==> src/rtl/serializador_pkg.sv <==
// Shared types for the serializador transmit block: FSM states and WAIT_RX handshake phase.
package serializador_pkg;

  localparam int WIDTH_DEF = 8;

  typedef enum logic [1:0] {
    IDLE    = 2'd0,
    SHIFT   = 2'd1,
    WAIT_RX = 2'd2
  } state_t;

  // WAIT_RX first waits for the far end to raise status, then for it to drop it again.
  typedef enum logic {
    RX_WAIT_RISE = 1'b0,
    RX_WAIT_FALL = 1'b1
  } rx_phase_t;

  function automatic int cnt_width(input int n);
    return $clog2(n) + 1;
  endfunction

endpackage

==> src/rtl/serializador_if.sv <==
// Producer-side parallel handshake plus the serial link towards the far-end deserializador.
interface serializador_if
  import serializador_pkg::*;
#(
  parameter int WIDTH = WIDTH_DEF
);
  logic [WIDTH-1:0] data_in;
  logic             write_in;
  logic             ready_out;
  logic             status_in;
  logic             data_out;
  logic             write_out;
  logic             busy_out;
  logic             error_out;

  modport slave (
    input  data_in, write_in, status_in,
    output ready_out, data_out, write_out, busy_out, error_out
  );

  modport master (
    output data_in, write_in, status_in,
    input  ready_out, data_out, write_out, busy_out, error_out
  );
endinterface

==> src/rtl/serializador_fifo.sv <==
// Small synchronous input FIFO; head word is readable combinationally so a pop loads it the same edge.
module serializador_fifo
  import serializador_pkg::*;
#(
  parameter int WIDTH = WIDTH_DEF,
  parameter int DEPTH = 4
) (
  input  logic             clk_100KHz,
  input  logic             reset,
  input  logic             push_i,
  input  logic [WIDTH-1:0] data_i,
  input  logic             pop_i,
  output logic [WIDTH-1:0] data_o,
  output logic             empty_o,
  output logic             ready_o
);
  localparam int PW = $clog2(DEPTH);
  localparam int CW = cnt_width(DEPTH);

  logic [WIDTH-1:0] mem_q [DEPTH];
  logic [PW-1:0]    wr_ptr_q, rd_ptr_q;
  logic [CW-1:0]    count_q, count_d;
  logic             ready_q;
  logic             do_push, do_pop;

  // ready_q is only low when full, so gating on it alone blocks overwrites.
  assign do_push = push_i && ready_q;
  assign do_pop  = pop_i && !empty_o;
  assign empty_o = (count_q == '0);
  assign ready_o = ready_q;
  assign data_o  = mem_q[rd_ptr_q];

  always_comb begin
    count_d = count_q;
    if (do_push && !do_pop) count_d = count_q + 1'b1;
    else if (!do_push && do_pop) count_d = count_q - 1'b1;
  end

  always_ff @(posedge clk_100KHz or negedge reset) begin
    if (!reset) begin
      wr_ptr_q <= '0;
      rd_ptr_q <= '0;
      count_q  <= '0;
      ready_q  <= 1'b0;
    end else begin
      if (do_push) wr_ptr_q <= wr_ptr_q + 1'b1;
      if (do_pop)  rd_ptr_q <= rd_ptr_q + 1'b1;
      count_q <= count_d;
      ready_q <= (count_d != CW'(DEPTH));
    end
  end

  always_ff @(posedge clk_100KHz) begin
    if (do_push) mem_q[wr_ptr_q] <= data_i;
  end

endmodule

==> src/rtl/serializador.sv <==
// Bit-serial byte transmitter: FIFO -> MSB-first shifter -> two-phase far-end acknowledge.
// Optional WAIT_RX watchdog and sticky error_out enabled by defining SERIALIZADOR_TIMEOUT_EN.
module serializador
  import serializador_pkg::*;
#(
  parameter int WIDTH          = WIDTH_DEF,
  parameter int FIFO_DEPTH     = 4,
  parameter int TIMEOUT_CYCLES = 1024
) (
  input  logic          clk_100KHz,
  input  logic          reset,
  serializador_if.slave bus
);
  localparam int BCW = cnt_width(WIDTH);

  state_t           state_q, state_d;
  rx_phase_t        phase_q, phase_d;
  logic [WIDTH-1:0] shift_q, shift_d;
  logic [BCW-1:0]   bit_cnt_q, bit_cnt_d;
  logic [WIDTH-1:0] fifo_data;
  logic             fifo_empty;
  logic             fifo_pop;
  logic             timeout_hit;

  serializador_fifo #(
    .WIDTH (WIDTH),
    .DEPTH (FIFO_DEPTH)
  ) u_fifo (
    .clk_100KHz (clk_100KHz),
    .reset      (reset),
    .push_i     (bus.write_in),
    .data_i     (bus.data_in),
    .pop_i      (fifo_pop),
    .data_o     (fifo_data),
    .empty_o    (fifo_empty),
    .ready_o    (bus.ready_out)
  );

  // A new word only leaves once the far end has released the previous one.
  assign fifo_pop = (state_q == IDLE) && !fifo_empty && !bus.status_in;

  always_comb begin
    state_d   = state_q;
    phase_d   = phase_q;
    shift_d   = shift_q;
    bit_cnt_d = bit_cnt_q;
    case (state_q)
      IDLE: begin
        if (fifo_pop) begin
          shift_d   = fifo_data;
          bit_cnt_d = BCW'(WIDTH);
          state_d   = SHIFT;
        end
      end
      SHIFT: begin
        shift_d   = shift_q << 1;
        bit_cnt_d = bit_cnt_q - 1'b1;
        if (bit_cnt_q == BCW'(1)) begin
          state_d = WAIT_RX;
          phase_d = RX_WAIT_RISE;
        end
      end
      WAIT_RX: begin
        if (phase_q == RX_WAIT_RISE) begin
          if (bus.status_in) phase_d = RX_WAIT_FALL;
        end else if (!bus.status_in) begin
          phase_d = RX_WAIT_RISE;
          state_d = IDLE;
        end
      end
      default: state_d = IDLE;
    endcase
    if (timeout_hit) begin
      state_d = IDLE;
      phase_d = RX_WAIT_RISE;
    end
  end

  always_ff @(posedge clk_100KHz or negedge reset) begin
    if (!reset) begin
      state_q   <= IDLE;
      phase_q   <= RX_WAIT_RISE;
      shift_q   <= '0;
      bit_cnt_q <= '0;
    end else begin
      state_q   <= state_d;
      phase_q   <= phase_d;
      shift_q   <= shift_d;
      bit_cnt_q <= bit_cnt_d;
    end
  end

`ifdef SERIALIZADOR_TIMEOUT_EN
  localparam int TMO_W = $clog2(TIMEOUT_CYCLES + 1);
  localparam logic [TMO_W-1:0] TMO_LAST = TMO_W'(TIMEOUT_CYCLES - 1);

  logic [TMO_W-1:0] tmo_q;
  logic             error_q;

  assign timeout_hit   = (state_q == WAIT_RX) && (tmo_q == TMO_LAST);
  assign bus.error_out = error_q;

  always_ff @(posedge clk_100KHz or negedge reset) begin
    if (!reset) begin
      tmo_q   <= '0;
      error_q <= 1'b0;
    end else begin
      tmo_q <= (state_q == WAIT_RX) ? tmo_q + 1'b1 : '0;
      if (timeout_hit) error_q <= 1'b1;
    end
  end
`else
  assign timeout_hit   = 1'b0;
  assign bus.error_out = 1'b0;
`endif

  // Outputs decode straight from state so an async reset drops write_out immediately.
  assign bus.write_out = (state_q == SHIFT);
  assign bus.data_out  = (state_q == SHIFT) && shift_q[WIDTH-1];
  assign bus.busy_out  = (state_q != IDLE) || !fifo_empty;

endmodule

==> src/flat_wrapper.sv <==
// flat-port wrapper written by rule: the top's interface ports become plain ports
module serializador_flat import serializador_pkg::*;
#(
  parameter int WIDTH          = WIDTH_DEF,
  parameter int FIFO_DEPTH     = 4,
  parameter int TIMEOUT_CYCLES = 1024
)
  (clk_100KHz, reset, bus_data_in, bus_write_in, bus_status_in, bus_ready_out, bus_data_out, bus_write_out, bus_busy_out, bus_error_out);
  serializador_if #(.WIDTH(WIDTH)) bus_i ();
  input  logic clk_100KHz;
  input  logic reset;
  input wire logic [$bits(bus_i.data_in)-1:0] bus_data_in;
  input wire logic [$bits(bus_i.write_in)-1:0] bus_write_in;
  input wire logic [$bits(bus_i.status_in)-1:0] bus_status_in;
  output wire logic [$bits(bus_i.ready_out)-1:0] bus_ready_out;
  output wire logic [$bits(bus_i.data_out)-1:0] bus_data_out;
  output wire logic [$bits(bus_i.write_out)-1:0] bus_write_out;
  output wire logic [$bits(bus_i.busy_out)-1:0] bus_busy_out;
  output wire logic [$bits(bus_i.error_out)-1:0] bus_error_out;
  assign bus_i.data_in = bus_data_in;
  assign bus_i.write_in = bus_write_in;
  assign bus_i.status_in = bus_status_in;
  assign bus_ready_out = bus_i.ready_out;
  assign bus_data_out = bus_i.data_out;
  assign bus_write_out = bus_i.write_out;
  assign bus_busy_out = bus_i.busy_out;
  assign bus_error_out = bus_i.error_out;
  serializador #(.WIDTH(WIDTH), .FIFO_DEPTH(FIFO_DEPTH), .TIMEOUT_CYCLES(TIMEOUT_CYCLES)) u_core (.clk_100KHz(clk_100KHz), .reset(reset), .bus(bus_i));
endmodule
==> config.mk <==
export PLATFORM = ihp-sg13g2
export DESIGN_NAME = serializador_flat
export DESIGN_NICKNAME = d
export VERILOG_FILES = /design/src/rtl/serializador_pkg.sv /design/src/rtl/serializador_if.sv /design/src/rtl/serializador_fifo.sv /design/src/rtl/serializador.sv /design/src/flat_wrapper.sv
export SDC_FILE = /design/constraint.sdc
export NUM_CORES = 1
export LEC_CHECK = 0
export CELL_PAD_IN_SITES_DETAIL_PLACEMENT = 0
export CELL_PAD_IN_SITES_GLOBAL_PLACEMENT = 1
export CORE_ASPECT_RATIO = 1.2
export CORE_MARGIN = 25
export CORE_UTILIZATION = 45
export DETAILED_ROUTE_END_ITERATION = 8
export DONT_BUFFER_PORTS = 1
export GPL_TIMING_DRIVEN = 0
export PLACE_DENSITY = 0.69
export SETUP_SLACK_MARGIN = 0.3
export SLEW_MARGIN = 0
export SYNTH_ARGS = -nofsm -noshare
export SYNTH_HDL_FRONTEND = slang
export SYNTH_SLANG_ARGS = --single-unit
==> constraint.sdc <==
create_clock -name clk_100KHz -period 1.2 [get_ports clk_100KHz]
set_input_delay 0.18 -clock clk_100KHz [delete_from_list [all_inputs] [get_ports clk_100KHz]]
set_output_delay 0.18 -clock clk_100KHz [all_outputs]
set_load 0.01 [all_outputs]
==> impl_metrics.tcl, run 1 <==
set metrics [dict create \
    period_minus_slack_ns 1.26 \
    diodes 0 \
    final_cell_mix "dfrbpq_1 (53), mux2_1 (32), tiehi (32)" \
    core_area_um2 10200 \
    grt_pass1_wl_um 12400 \
    fp-row-count 29 \
    hold_class "in -> async" \
    cts_max_path_buffers 2 \
    fin_worst_skew_ns 0.00526 \
    cts.sink_count 55 \
    grt_pass1_vias 1895 \
    worst_pin_slew_ns 0.224 \
    stdcell_count 295 \
    fp.dieArea_um2 23400 \
    clockRootBuffer "buf_4" \
    vias 1765 \
    crit_path_max_fanout 3 \
    clkPwrFrac 0.094 \
    leakagePower_uw 0.311 \
    routed-wl-metal4_um 175 \
    vias_per_cell 5.98 \
    rsz0062_at_grt "true" \
    die_w_um 144 \
    yosys.area.top_type "dfrbpq_1" \
    dp_cells 249 \
    fmaxAchievable_ghz 0.795 \
    synth_cell_type_count 32 \
    power_frac_seq 0.514 \
    htree_levels 3 \
    die_h_um 162 \
    crit_start "u_core.state_q[1]$_DFFE_PN0P_" \
    violations "setup timing" \
    r2r-start "u_core.state_q[1]$_DFFE_PN0P_" \
    fin_hold_ws_ns 0.0378 \
    cts_tree "done" \
    antenna_found_initial 0 \
    p_comb_frac 0.392 \
    final_common_cell "dfrbpq_1" \
    synth_area_um2 4740 \
    taps 0 \
    ys_ff_latch 55 \
    drt_wl_total_um 7760 \
    wl_per_cell_um 26.3 \
    drtIter0Drc 91 \
    intPower_uw 6070 \
    vdd_drop_max_v 0.0157 \
    swShare 0.237 \
    syn-instance-count 209 \
    crit_required_ns 1.33 \
    grt_max_degree 24 \
    place_congestion 0.443 \
    status "finished with violations" \
    drive_gt1_frac 0.217 \
    metal2Wirelength_um 4490 \
    crit_path_start_kind "flop" \
    slew_headroom 0.910 \
    path_clk_slew_ns 0.05 \
    fillers 519 \
    io_pins 17 \
    start_util 0.465 \
    firstDrtPassIters 4 \
    slew_viol_final 0 \
    endpoint_kind "flop" \
    cts-buffers-inserted 9 \
    yosys-top-cells-area "dfrbpq_1 (57%), mux2_1 (12%), mux4_1 (6.4%)" \
    multi_input_area_um2 1880 \
    yosys_warnings 1 \
    drtAntennaViolNets 0 \
    setup_slack_ns -0.0575 \
    clock_latency_ns 0.24 \
    power.switching_uw 1890 \
    drv_fanout 0 \
    drv_cap 0 \
    metal3_wirelength_um 3090 \
    place_hpwl_um 4980 \
    final_nets 302 \
    setup_viol 3 \
    synth_area_per_cell_um2 22.7 \
    track_usage 0.0487 \
    period_share 1.05 \
    cellPowerDensity_nw_per_um2 1340 \
    io_buffers 0 \
    worstSetupPathType "reg -> reg" \
    crit_arrival_ns 1.38 \
    synth_top_area_frac 0.568 \
    ys_seq_area_frac 0.568 \
    area_growth_pct 25.3 \
    hold_viol_final 0 \
    grt_overflow 0 \
    seq_area_um2 2700 \
    drc 0 \
]
timing repair:
item | in CTS | in global routing
endpoints found under the setup margin | 54 | 56
setup buffers | 21 | 9
resized for setup | 41 | 19
hold buffers | 0 | 0
pin swaps | 14 | 14
kinds of logic (layout without fill, tap and decap cells):
logic type      after synthesis  count (layout)  share of synthesized area
mux                          40              40                      0.187
flops                        55              55                      0.568
other cells                   2              33                    0.00306
compound gates               31              31                     0.0608
xor+xnor                      8               8                     0.0245
buf+inv                      18              73                     0.0405
simple gates                 55              55                      0.117
layout make-up:
cell class,instances,share of cell area
Buffer,12,0.0366
Clock buffer,15,0.0293
Clock inverter,1,0.000916
Inverter,6,0.00580
Multi-Input combinational cell,134,0.317
Sequential cell,55,0.454
Tie cell,33,0.0403
Timing Repair Buffer,39,0.117
critical path, cell delays in order, from the launching register on:
cell and delay, ns:
dfrbpq_1 0.18, buf_4 0.09, buf_8 0.07, nand2b_1 0.08
inv_2 0.04, buf_1 0.07, buf_2 0.08, buf_2 0.07
buf_2 0.07, buf_2 0.07, buf_2 0.08, o21ai_1 0.04
a21oi_1 0.08, a21o_1 0.11
cell usage after synthesis, drive strengths merged:
cell / count
tielo: 1
and2: 10
nand2b: 4
nor4: 3
xor2: 1
buf: 12
and3: 3
o21ai: 9
a22oi: 2
nand4: 1
a21o: 1
a21oi: 19
xnor2: 7
mux4: 8
mux2: 32
nor2: 11
nand2: 5
nand3b: 2
or3: 1
inv: 6
nand3: 4
nor2b: 1
nor3: 10
tiehi: 1
dfrbpq: 55
path summary, 6_finish.rpt:
| path | endpoint | slack (ns) | cells past startpoint |
|---|---|---|---|
| min in group clk_100KHz | u_core.u_fifo.mem_q[3][7]$_DFFE_PP_ | 0.06 | 1 |
| worst max register to register | u_core.bit_cnt_q[2]$_DFFE_PN0P_ | -0.06 | 13 |
| worst min-delay path | u_core.u_fifo.wr_ptr_q[1]$_DFFE_PN0P_ | 0.04 | 0 |
| max in group asynchronous | u_core.shift_q[7]$_DFFE_PN0P_ | 1.13 | 0 |
| worst max-delay path | u_core.bit_cnt_q[2]$_DFFE_PN0P_ | -0.06 | 13 |
| worst min register to register | u_core.shift_q[7]$_DFFE_PN0P_ | 0.31 | 2 |
per-stage QoR:
stage	util	cell area (um2)	setup TNS (ns)	setup WS (ns)	total power, uW
2_1_floorplan	-	4990	0	0.281	5780
3_3_place_gp	0.488	4990	0	0.0843	6200
3_5_place_dp	0.495	5050	-1.19	-0.202	6290
4_1_cts	0.561	5720	0	0.0254	7710
5_1_grt	0.582	5940	-0.460	-0.105	8390
6_report	0.582	5940	-0.0854	-0.0575	7970
sequential cells by signal, indices dropped and copies added, names as in the netlist:
register,count
u_core.bit_cnt_q,4
u_core.u_fifo.ready_o,1
u_core.u_fifo.rd_ptr_q,2
u_core.state_q,2
u_core.u_fifo.mem_q,32
u_core.phase_q,1
u_core.shift_q,8
u_core.u_fifo.count_q,3
u_core.u_fifo.wr_ptr_q,2
metal layers:
layer | track usage | up-vias | share of wire
Metal5 | 0 | - | 0
Metal2 | 0.126 | 798 | 0.58
Metal3 | 0.0739 | 33 | 0.40
Metal4 | 0 | 0 | 0.023
Metal1 | - | 934 | -
power groups by stage:
stage | sequential, uW | clock [uW] | combinational (uW)
floorplan | 4010 | 0 | 1780
global placement | 4120 | 0 | 2080
detailed placement | 4130 | 0 | 2160
CTS | 4100 | 774 | 2840
global route | 4180 | 841 | 3370
finish | 4090 | 750 | 3120
(Power assumes the default switching activity.)
==> run 2, diff against run 1 <==
--- a/config.mk
+++ b/config.mk
@@ -5,6 +5,7 @@
 export SDC_FILE = /design/constraint.sdc
 export NUM_CORES = 1
 export LEC_CHECK = 0
+export ABC_AREA = 1
 export CELL_PAD_IN_SITES_DETAIL_PLACEMENT = 0
 export CELL_PAD_IN_SITES_GLOBAL_PLACEMENT = 1
 export CORE_ASPECT_RATIO = 1.2
@@ -13,9 +14,10 @@
 export DETAILED_ROUTE_END_ITERATION = 8
 export DONT_BUFFER_PORTS = 1
 export GPL_TIMING_DRIVEN = 0
-export PLACE_DENSITY = 0.69
+export PLACE_DENSITY = 0.73
 export SETUP_SLACK_MARGIN = 0.3
 export SLEW_MARGIN = 0
 export SYNTH_ARGS = -nofsm -noshare
 export SYNTH_HDL_FRONTEND = slang
 export SYNTH_SLANG_ARGS = --single-unit
+export TNS_END_PERCENT = 1
==> constraint.sdc (replaced) <==
create_clock -name clk_100KHz -period 1.28 [get_ports clk_100KHz]
set_input_delay 0.192 -clock clk_100KHz [delete_from_list [all_inputs] [get_ports clk_100KHz]]
set_output_delay 0.192 -clock clk_100KHz [all_outputs]
set_load 0.01 [all_outputs]
==> run 2 against run 1 <==
  * The run now ends clean
  * Setup slack gained 0.24 ns
  * Flip-flop and latch count is the same
  * Cell area shrank 7.0%
  * Non-clock buffer count shrank 2
  * Largest cell class unchanged
  * Via count grew 22%
  * Sequential share of layout area grew 3.5 points
  * Critical path depth shrank 1
  * Clock power shrank 17%
  * Worst hold slack gained 0.0088 ns
  * Highest routed layer unchanged
  * Critical path type unchanged
==> impl_metrics.tcl, run 2 <==
set metrics [dict create \
    synth_top_area_frac 0.570 \
    metal3_wirelength_um 3590 \
    grt_max_degree 24 \
    fmaxAchievable_ghz 0.912 \
    firstDrtPassIters 4 \
    worst_r2r_path_depth 12 \
    yosys-top-cells-area "dfrbpq_1 (57%), o21ai_1 (12%), nand2_1 (5.8%)" \
    cp_slowest_stage_delay_ns 0.22 \
    cellPowerDensity_nw_per_um2 1240 \
    routed-wl-metal4_um 293 \
    dp_cells 340 \
    core_area_um2 10200 \
    cp_cell_sequence "inv_4 -> nor2_2 -> buf_1 -> buf_1 -> buf_1 -> buf_1 -> buf_1 -> buf_1 -> buf_1 -> nand2_2 -> nand3_1 -> o21ai_1" \
    clock_latency_ns 0.24 \
    crit_arrival_ns 1.23 \
    intPower_uw 4830 \
    die_h_um 162 \
    taps 0 \
    grt_pass1_vias 2141 \
    metal2Wirelength_um 5120 \
    vdd_drop_max_v 0.0371 \
    regMostFlops "u_core.u_fifo.mem_q" \
    grt_pass1_wl_um 14000 \
    drc 0 \
    yosys_warnings 1 \
    regToRegEndpoint "u_core.phase_q$_DFFE_PN0P_" \
    fillers 588 \
    syn-instance-count 298 \
    cp_num_cells 12 \
    htree_levels 3 \
    slew_viol_final 0 \
    synth_area_um2 4730 \
    worst_pin_slew_ns 0.261 \
    fp.dieArea_um2 23300 \
    worstSetupPathType "reg -> reg" \
    seq_area_um2 2700 \
    fin_worst_skew_ns 0.00430 \
    final_core_util 0.544 \
    stdcell_count 374 \
    slew_headroom 0.896 \
    cts_tree "done" \
    yosysMostFrequentCell "o21ai_1" \
    drv_cap 0 \
    cpMostUsedCell "buf_1" \
    crit_path_start_kind "flop" \
    swShare 0.295 \
    die_w_um 144 \
    p_comb_frac 0.356 \
    vias 2146 \
    place_congestion 0.449 \
    power.switching_uw 2030 \
    hold_class "in -> async" \
    grt_overflow 0 \
    final_common_cell "o21ai_1" \
    diodes 0 \
    clkPwrFrac 0.091 \
    wl_per_cell_um 24.1 \
    crit_path_max_fanout 3 \
    antenna_found_initial 0 \
    path_clk_slew_ns 0.05 \
    r2r_slack_ns 0.18 \
    ys.flop_type "dfrbpq_1" \
    place_hpwl_um 6340 \
    multi_input_area_um2 1700 \
    cts_max_path_buffers 2 \
    synthTopCellsByCount "o21ai_1 (63), dfrbpq_1 (55), nand2_1 (38)" \
    period_share 0.857 \
    vias_per_cell 5.74 \
    yosys.area.top_type "dfrbpq_1" \
    ys_ff_latch 55 \
    area_growth_pct 17.0 \
    rsz0062_at_grt "true" \
    start_util 0.465 \
    final_cell_mix "o21ai_1 (63), dfrbpq_1 (51), nand2_1 (37)" \
    crit_family "buffers and inverters" \
    drtAntennaViolNets 0 \
    worst-path-buf-inv 8 \
    setup_viol 0 \
    cts-buffers-inserted 9 \
    clockRootBuffer "buf_4" \
    synth_cell_type_count 24 \
    leakagePower_uw 0.315 \
    ys_seq_area_frac 0.570 \
    io_pins 17 \
    largest_reg_flops 32 \
    power_frac_seq 0.553 \
    hold_viol_final 0 \
    crit_required_ns 1.41 \
    r2r-start "u_core.state_q[0]$_DFFE_PN0P_" \
    status "complete, no violations" \
    drive_gt1_frac 0.142 \
    period_minus_slack_ns 1.10 \
    endpoint_kind "flop" \
    cts-hold-fix-buffers 0 \
    drt_wl_total_um 9000 \
    synth_area_per_cell_um2 15.9 \
    cts.sink_count 55 \
    final_nets 387 \
    reg.largest.list "u_core.u_fifo.mem_q: 32 flops, u_core.shift_q: 8 flops, u_core.bit_cnt_q: 4 flops" \
    drv_fanout 0 \
    drtIter0Drc 91 \
    track_usage 0.0564 \
    fp-row-count 29 \
    critPathSlowestCell "dfrbpq_2" \
    total_power_uw 6860 \
    io_buffers 0 \
    crit_end "u_core.phase_q$_DFFE_PN0P_" \
    crit_start "u_core.state_q[0]$_DFFE_PN0P_" \
]
## run 2: changes by cell type after synthesis, sizes merged, moves of 3 or more
cell,before,now
mux4,8,0
inv,6,34
a21oi,19,27
o21ai,9,63
and3,3,0
nor4,3,0
and2,10,0
nand3,4,9
mux2,32,0
nor2,11,36
nand2,5,41
nor3,10,4
## run 2: timing repair
action	CTS	global route
setup buffers	23	1
resized for setup	40	2
pin swaps	7	2
setup endpoints to repair	48	50
## run 2: worst reg2reg max path, delay by kind of cell, from the launching register on
| family | cells | stage delay, ns |
|---|---|---|
| AO/OA/AOI/OAI | 1 | 0.05 |
| buffers and inverters | 8 | 0.52 |
| AND/OR/NAND/NOR | 3 | 0.21 |
| flip-flops | 1 | 0.22 |
## run 2: worst min path at each step
| stage | from | to |
|---|---|---|
| finish | reset | u_core.u_fifo.count_q[1]$_DFF_PN0_ |
| global route | reset | u_core.u_fifo.count_q[1]$_DFF_PN0_ |
| CTS | bus_data_in[0] | u_core.u_fifo.mem_q[2][0]$_DFFE_PP_ |
| detailed placement | u_core.shift_q[7]$_DFFE_PN0P_ | u_core.shift_q[7]$_DFFE_PN0P_ |
| global placement | u_core.u_fifo.mem_q[0][0]$_DFFE_PP_ | u_core.u_fifo.mem_q[0][0]$_DFFE_PP_ |
| floorplan | u_core.shift_q[7]$_DFFE_PN0P_ | u_core.shift_q[7]$_DFFE_PN0P_ |
## run 2: layout make-up
type	count	share of cell area
clock inverter	1	0.000985
buffer	14	0.0348
multi-input combinational	193	0.308
tie	33	0.0433
inverter	34	0.0358
timing repair buffer	35	0.0653
clock buffer	9	0.0236
sequential	55	0.489
## run 2: cell families (layout without fill, tap and decap cells)
kind of cell              after synthesis  count (layout)  synth area share
AOI/OAI and AO/OA                      91              91             0.177
xor gates and xnor gates                5               5            0.0154
buffers and inverters                  48              93            0.0702
DFF                                    55              55             0.570
other                                   2              33           0.00307
and+or+nand+nor                        97              97             0.165
## run 2: metrics by stage
step	hold WS, ns	setup slack (ns)	cell area (um2)	TNS, ns
2_1_floorplan	0.266	0.377	4950	0
3_3_place_gp	0.278	0.145	4950	0
3_5_place_dp	0.283	-0.0141	5030	-0.0363
4_1_cts	0.0424	0.244	5520	0
5_1_grt	0.0256	0.102	5530	0
6_report	0.0465	0.183	5530	0
## run 2: per-layer routing
| metal | vias up | share of wire | global-route usage |
|---|---|---|---|
| Metal1 | 1134 | - | - |
| Metal4 | 0 | 0.033 | 0.00277 |
| Metal5 | - | 0 | 0 |
| Metal3 | 45 | 0.40 | 0.0798 |
| Metal2 | 967 | 0.57 | 0.151 |
## run 2: power groups by stage
stage | sequential [uW] | clock [uW] | combinational [uW]
after global routing | 3850 | 695 | 2760
after detailed placement | 3800 | 0 | 1980
after global placement | 3790 | 0 | 1860
after floorplan | 3720 | 0 | 1450
final | 3790 | 626 | 2440
after CTS | 3790 | 643 | 2430
==> run 3, diff against run 2 <==
--- a/config.mk
+++ b/config.mk
@@ -5,7 +5,6 @@
 export SDC_FILE = /design/constraint.sdc
 export NUM_CORES = 1
 export LEC_CHECK = 0
-export ABC_AREA = 1
 export CELL_PAD_IN_SITES_DETAIL_PLACEMENT = 0
 export CELL_PAD_IN_SITES_GLOBAL_PLACEMENT = 1
 export CORE_ASPECT_RATIO = 1.2
@@ -14,9 +13,9 @@
 export DETAILED_ROUTE_END_ITERATION = 8
 export DONT_BUFFER_PORTS = 1
 export GPL_TIMING_DRIVEN = 0
-export PLACE_DENSITY = 0.73
+export PLACE_DENSITY = 0.69
 export SETUP_SLACK_MARGIN = 0.3
-export SLEW_MARGIN = 0
+export SLEW_MARGIN = 20
 export SYNTH_ARGS = -nofsm -noshare
 export SYNTH_HDL_FRONTEND = slang
 export SYNTH_SLANG_ARGS = --single-unit
==> run 3 against run 2 <==
  * Combinational power shrank 9.4%
  * Flip-flop and latch count stayed put
  * Sequential power grew 1%
  * Largest power group unchanged
  * Critical endpoint is now u_core.shift_q[5]$_DFFE_PN0P_
  * Critical path type unchanged
  * Setup slack worse by 0.052 ns
  * Global-route usage shrank 1.2 points
  * Clock power shrank 1%
==> impl_metrics.tcl, run 3 (synthesis results as in run 1) <==
set metrics [dict create \
    clock_latency_ns 0.23 \
    io_pins 17 \
    cellPowerDensity_nw_per_um2 1250 \
    core_area_um2 10200 \
    vias_per_cell 6.03 \
    drc 0 \
    drive_gt1_frac 0.158 \
    final_nets 278 \
    fin_worst_skew_ns 0.00396 \
    area_growth_pct 12.5 \
    fp.dieArea_um2 23400 \
    status "complete, no violations" \
    cts-hold-fix-buffers 0 \
    metal3_wirelength_um 2990 \
    slew_headroom 0.887 \
    cts_max_path_buffers 2 \
    final_cell_mix "dfrbpq_1 (54), mux2_1 (32), tiehi (32)" \
    diodes 0 \
    track_usage 0.0448 \
    drv_fanout 0 \
    stdcell_count 265 \
    wl_per_cell_um 26.5 \
    reg.largest.list "u_core.u_fifo.mem_q: 32 flops, u_core.shift_q: 8 flops, u_core.bit_cnt_q: 4 flops" \
    place_congestion 0.442 \
    hold_class "in -> async" \
    grt_overflow 0 \
    crit_path_max_fanout 8 \
    r2r_slack_ns 0.13 \
    taps 0 \
    die_h_um 162 \
    swShare 0.235 \
    fmaxAchievable_ghz 0.871 \
    worst_pin_slew_ns 0.284 \
    cpMostUsedCell "buf_4" \
    start_util 0.465 \
    crit_arrival_ns 1.26 \
    dp_cells 249 \
    r2r-start "u_core.state_q[0]$_DFFE_PN0P_" \
    grt_max_degree 24 \
    setup_viol 0 \
    cts-buffers-inserted 9 \
    clkPwrFrac 0.093 \
    metal2Wirelength_um 4030 \
    cts_tree "done" \
    cts.sink_count 55 \
    io_buffers 0 \
    drv_cap 0 \
    intPower_uw 5090 \
    hold_viol_final 0 \
    htree_levels 3 \
    vias 1598 \
    slew_viol_final 0 \
    drtIter0Drc 50 \
    grt_pass1_vias 1747 \
    firstDrtPassIters 3 \
    power.switching_uw 1560 \
    crit_path_start_kind "flop" \
    cp_slowest_stage_delay_ns 0.20 \
    routed-wl-metal4_um 13 \
    tns_ns 0 \
    largest_reg_flops 32 \
    endpoint_kind "flop" \
    clockRootBuffer "buf_4" \
    antenna_found_initial 0 \
    critPathSlowestCell "dfrbpq_2" \
    period_share 0.897 \
    top_layer_used "Metal4" \
    leakagePower_uw 0.332 \
    drt_wl_total_um 7030 \
    worst_r2r_path_depth 9 \
    drtAntennaViolNets 0 \
    crit_required_ns 1.39 \
    final_common_cell "dfrbpq_1" \
    grt_pass1_wl_um 11300 \
    rsz0062_at_grt "true" \
    p_comb_frac 0.332 \
    fp-row-count 29 \
    period_minus_slack_ns 1.15 \
    place_hpwl_um 4960 \
    cp_cell_sequence "buf_8 -> buf_4 -> nor4_2 -> nor3_2 -> buf_1 -> buf_2 -> buf_4 -> nor2_1 -> a21oi_1" \
    regMostFlops "u_core.u_fifo.mem_q" \
    power_frac_seq 0.575 \
    worstSetupPathType "reg -> reg" \
    path_clk_slew_ns 0.05 \
    vdd_drop_max_v 0.0128 \
    regToRegEndpoint "u_core.shift_q[5]$_DFFE_PN0P_" \
    fin_hold_ws_ns 0.0513 \
    die_w_um 144 \
]
-- run 3: changes by cell type in the layout (fill, tap and decap cells not counted), sizes merged, moves of 3 or more --
cell,before,now
nor2,36,11
and3,0,3
and2,0,10
nand3,9,4
nor4,0,3
buf,58,36
o21ai,63,9
nand2,41,5
mux2,0,32
mux4,0,8
nor3,4,10
inv,35,7
a21oi,27,19
-- run 3: metal layers --
metal	vias to the layer above	GRT usage
Metal5	-	0
Metal4	0	0
Metal3	8	0.0678
Metal2	719	0.117
Metal1	871	-
-- run 3: critical path, delay by kind of cell, from the launching register on --
kind / cells / cell delay [ns]
compound gates: 1 / 0.06
simple gates: 3 / 0.25
buf+inv: 5 / 0.52
flops: 1 / 0.20
-- run 3: metrics by stage --
| step | worst slack [ns] | utilization | total power (uW) | area [um2] |
|---|---|---|---|---|
| floorplan | 0.332 | - | 5410 | 4970 |
| global placement | 0.121 | 0.487 | 5790 | 4970 |
| detailed placement | -0.0961 | 0.493 | 5880 | 5030 |
| CTS | 0.116 | 0.518 | 6650 | 5290 |
| global route | 0.0589 | 0.523 | 7040 | 5340 |
| finish | 0.131 | 0.523 | 6660 | 5340 |
-- run 3: layout make-up --
class,instances,area [um2]
fill,571,4870
sequential,55,2700
multi-input combinational,134,1850
tie,33,240
timing repair buffer,15,209
buffer,12,174
clock buffer,9,131
inverter,6,34.5
clock inverter,1,5.44
-- run 3: worst max path at each step --
stage | startpoint | end | slack, ns | depth (start not counted)
6_report | u_core.state_q[0]$_DFFE_PN0P_ | u_core.shift_q[5]$_DFFE_PN0P_ | 0.13 | 9
5_1_grt | u_core.state_q[0]$_DFFE_PN0P_ | u_core.shift_q[5]$_DFFE_PN0P_ | 0.06 | 9
4_1_cts | u_core.u_fifo.count_q[1]$_DFF_PN0_ | u_core.bit_cnt_q[3]$_DFFE_PN0P_ | 0.12 | 8
3_5_place_dp | u_core.state_q[0]$_DFFE_PN0P_ | u_core.u_fifo.rd_ptr_q[1]$_DFFE_PN0P_ | -0.1 | 8
3_3_place_gp | u_core.u_fifo.ready_o$_DFF_PN0_ | u_core.u_fifo.mem_q[2][5]$_DFFE_PP_ | 0.12 | 3
2_1_floorplan | u_core.u_fifo.ready_o$_DFF_PN0_ | u_core.u_fifo.mem_q[1][0]$_DFFE_PP_ | 0.33 | 5
-- run 3: power groups by stage --
stage               logic (uW)  registers (uW)  clock network (uW)
finish                    2210            3830                 617
global route              2430            3900                 704
CTS                       2170            3830                 641
detailed placement        2010            3870                   0
global placement          1930            3860                   0
floorplan                 1650            3760                   0
-- run 3: repair_timing --
action / in CTS / in global routing
endpoints found under the hold margin: 0 / 0
setup buffers: 4 / 2
pin swaps: 5 / 3
endpoints found under the setup margin: 54 / 50
resized for setup: 17 / 5
cloned: 0 / 0
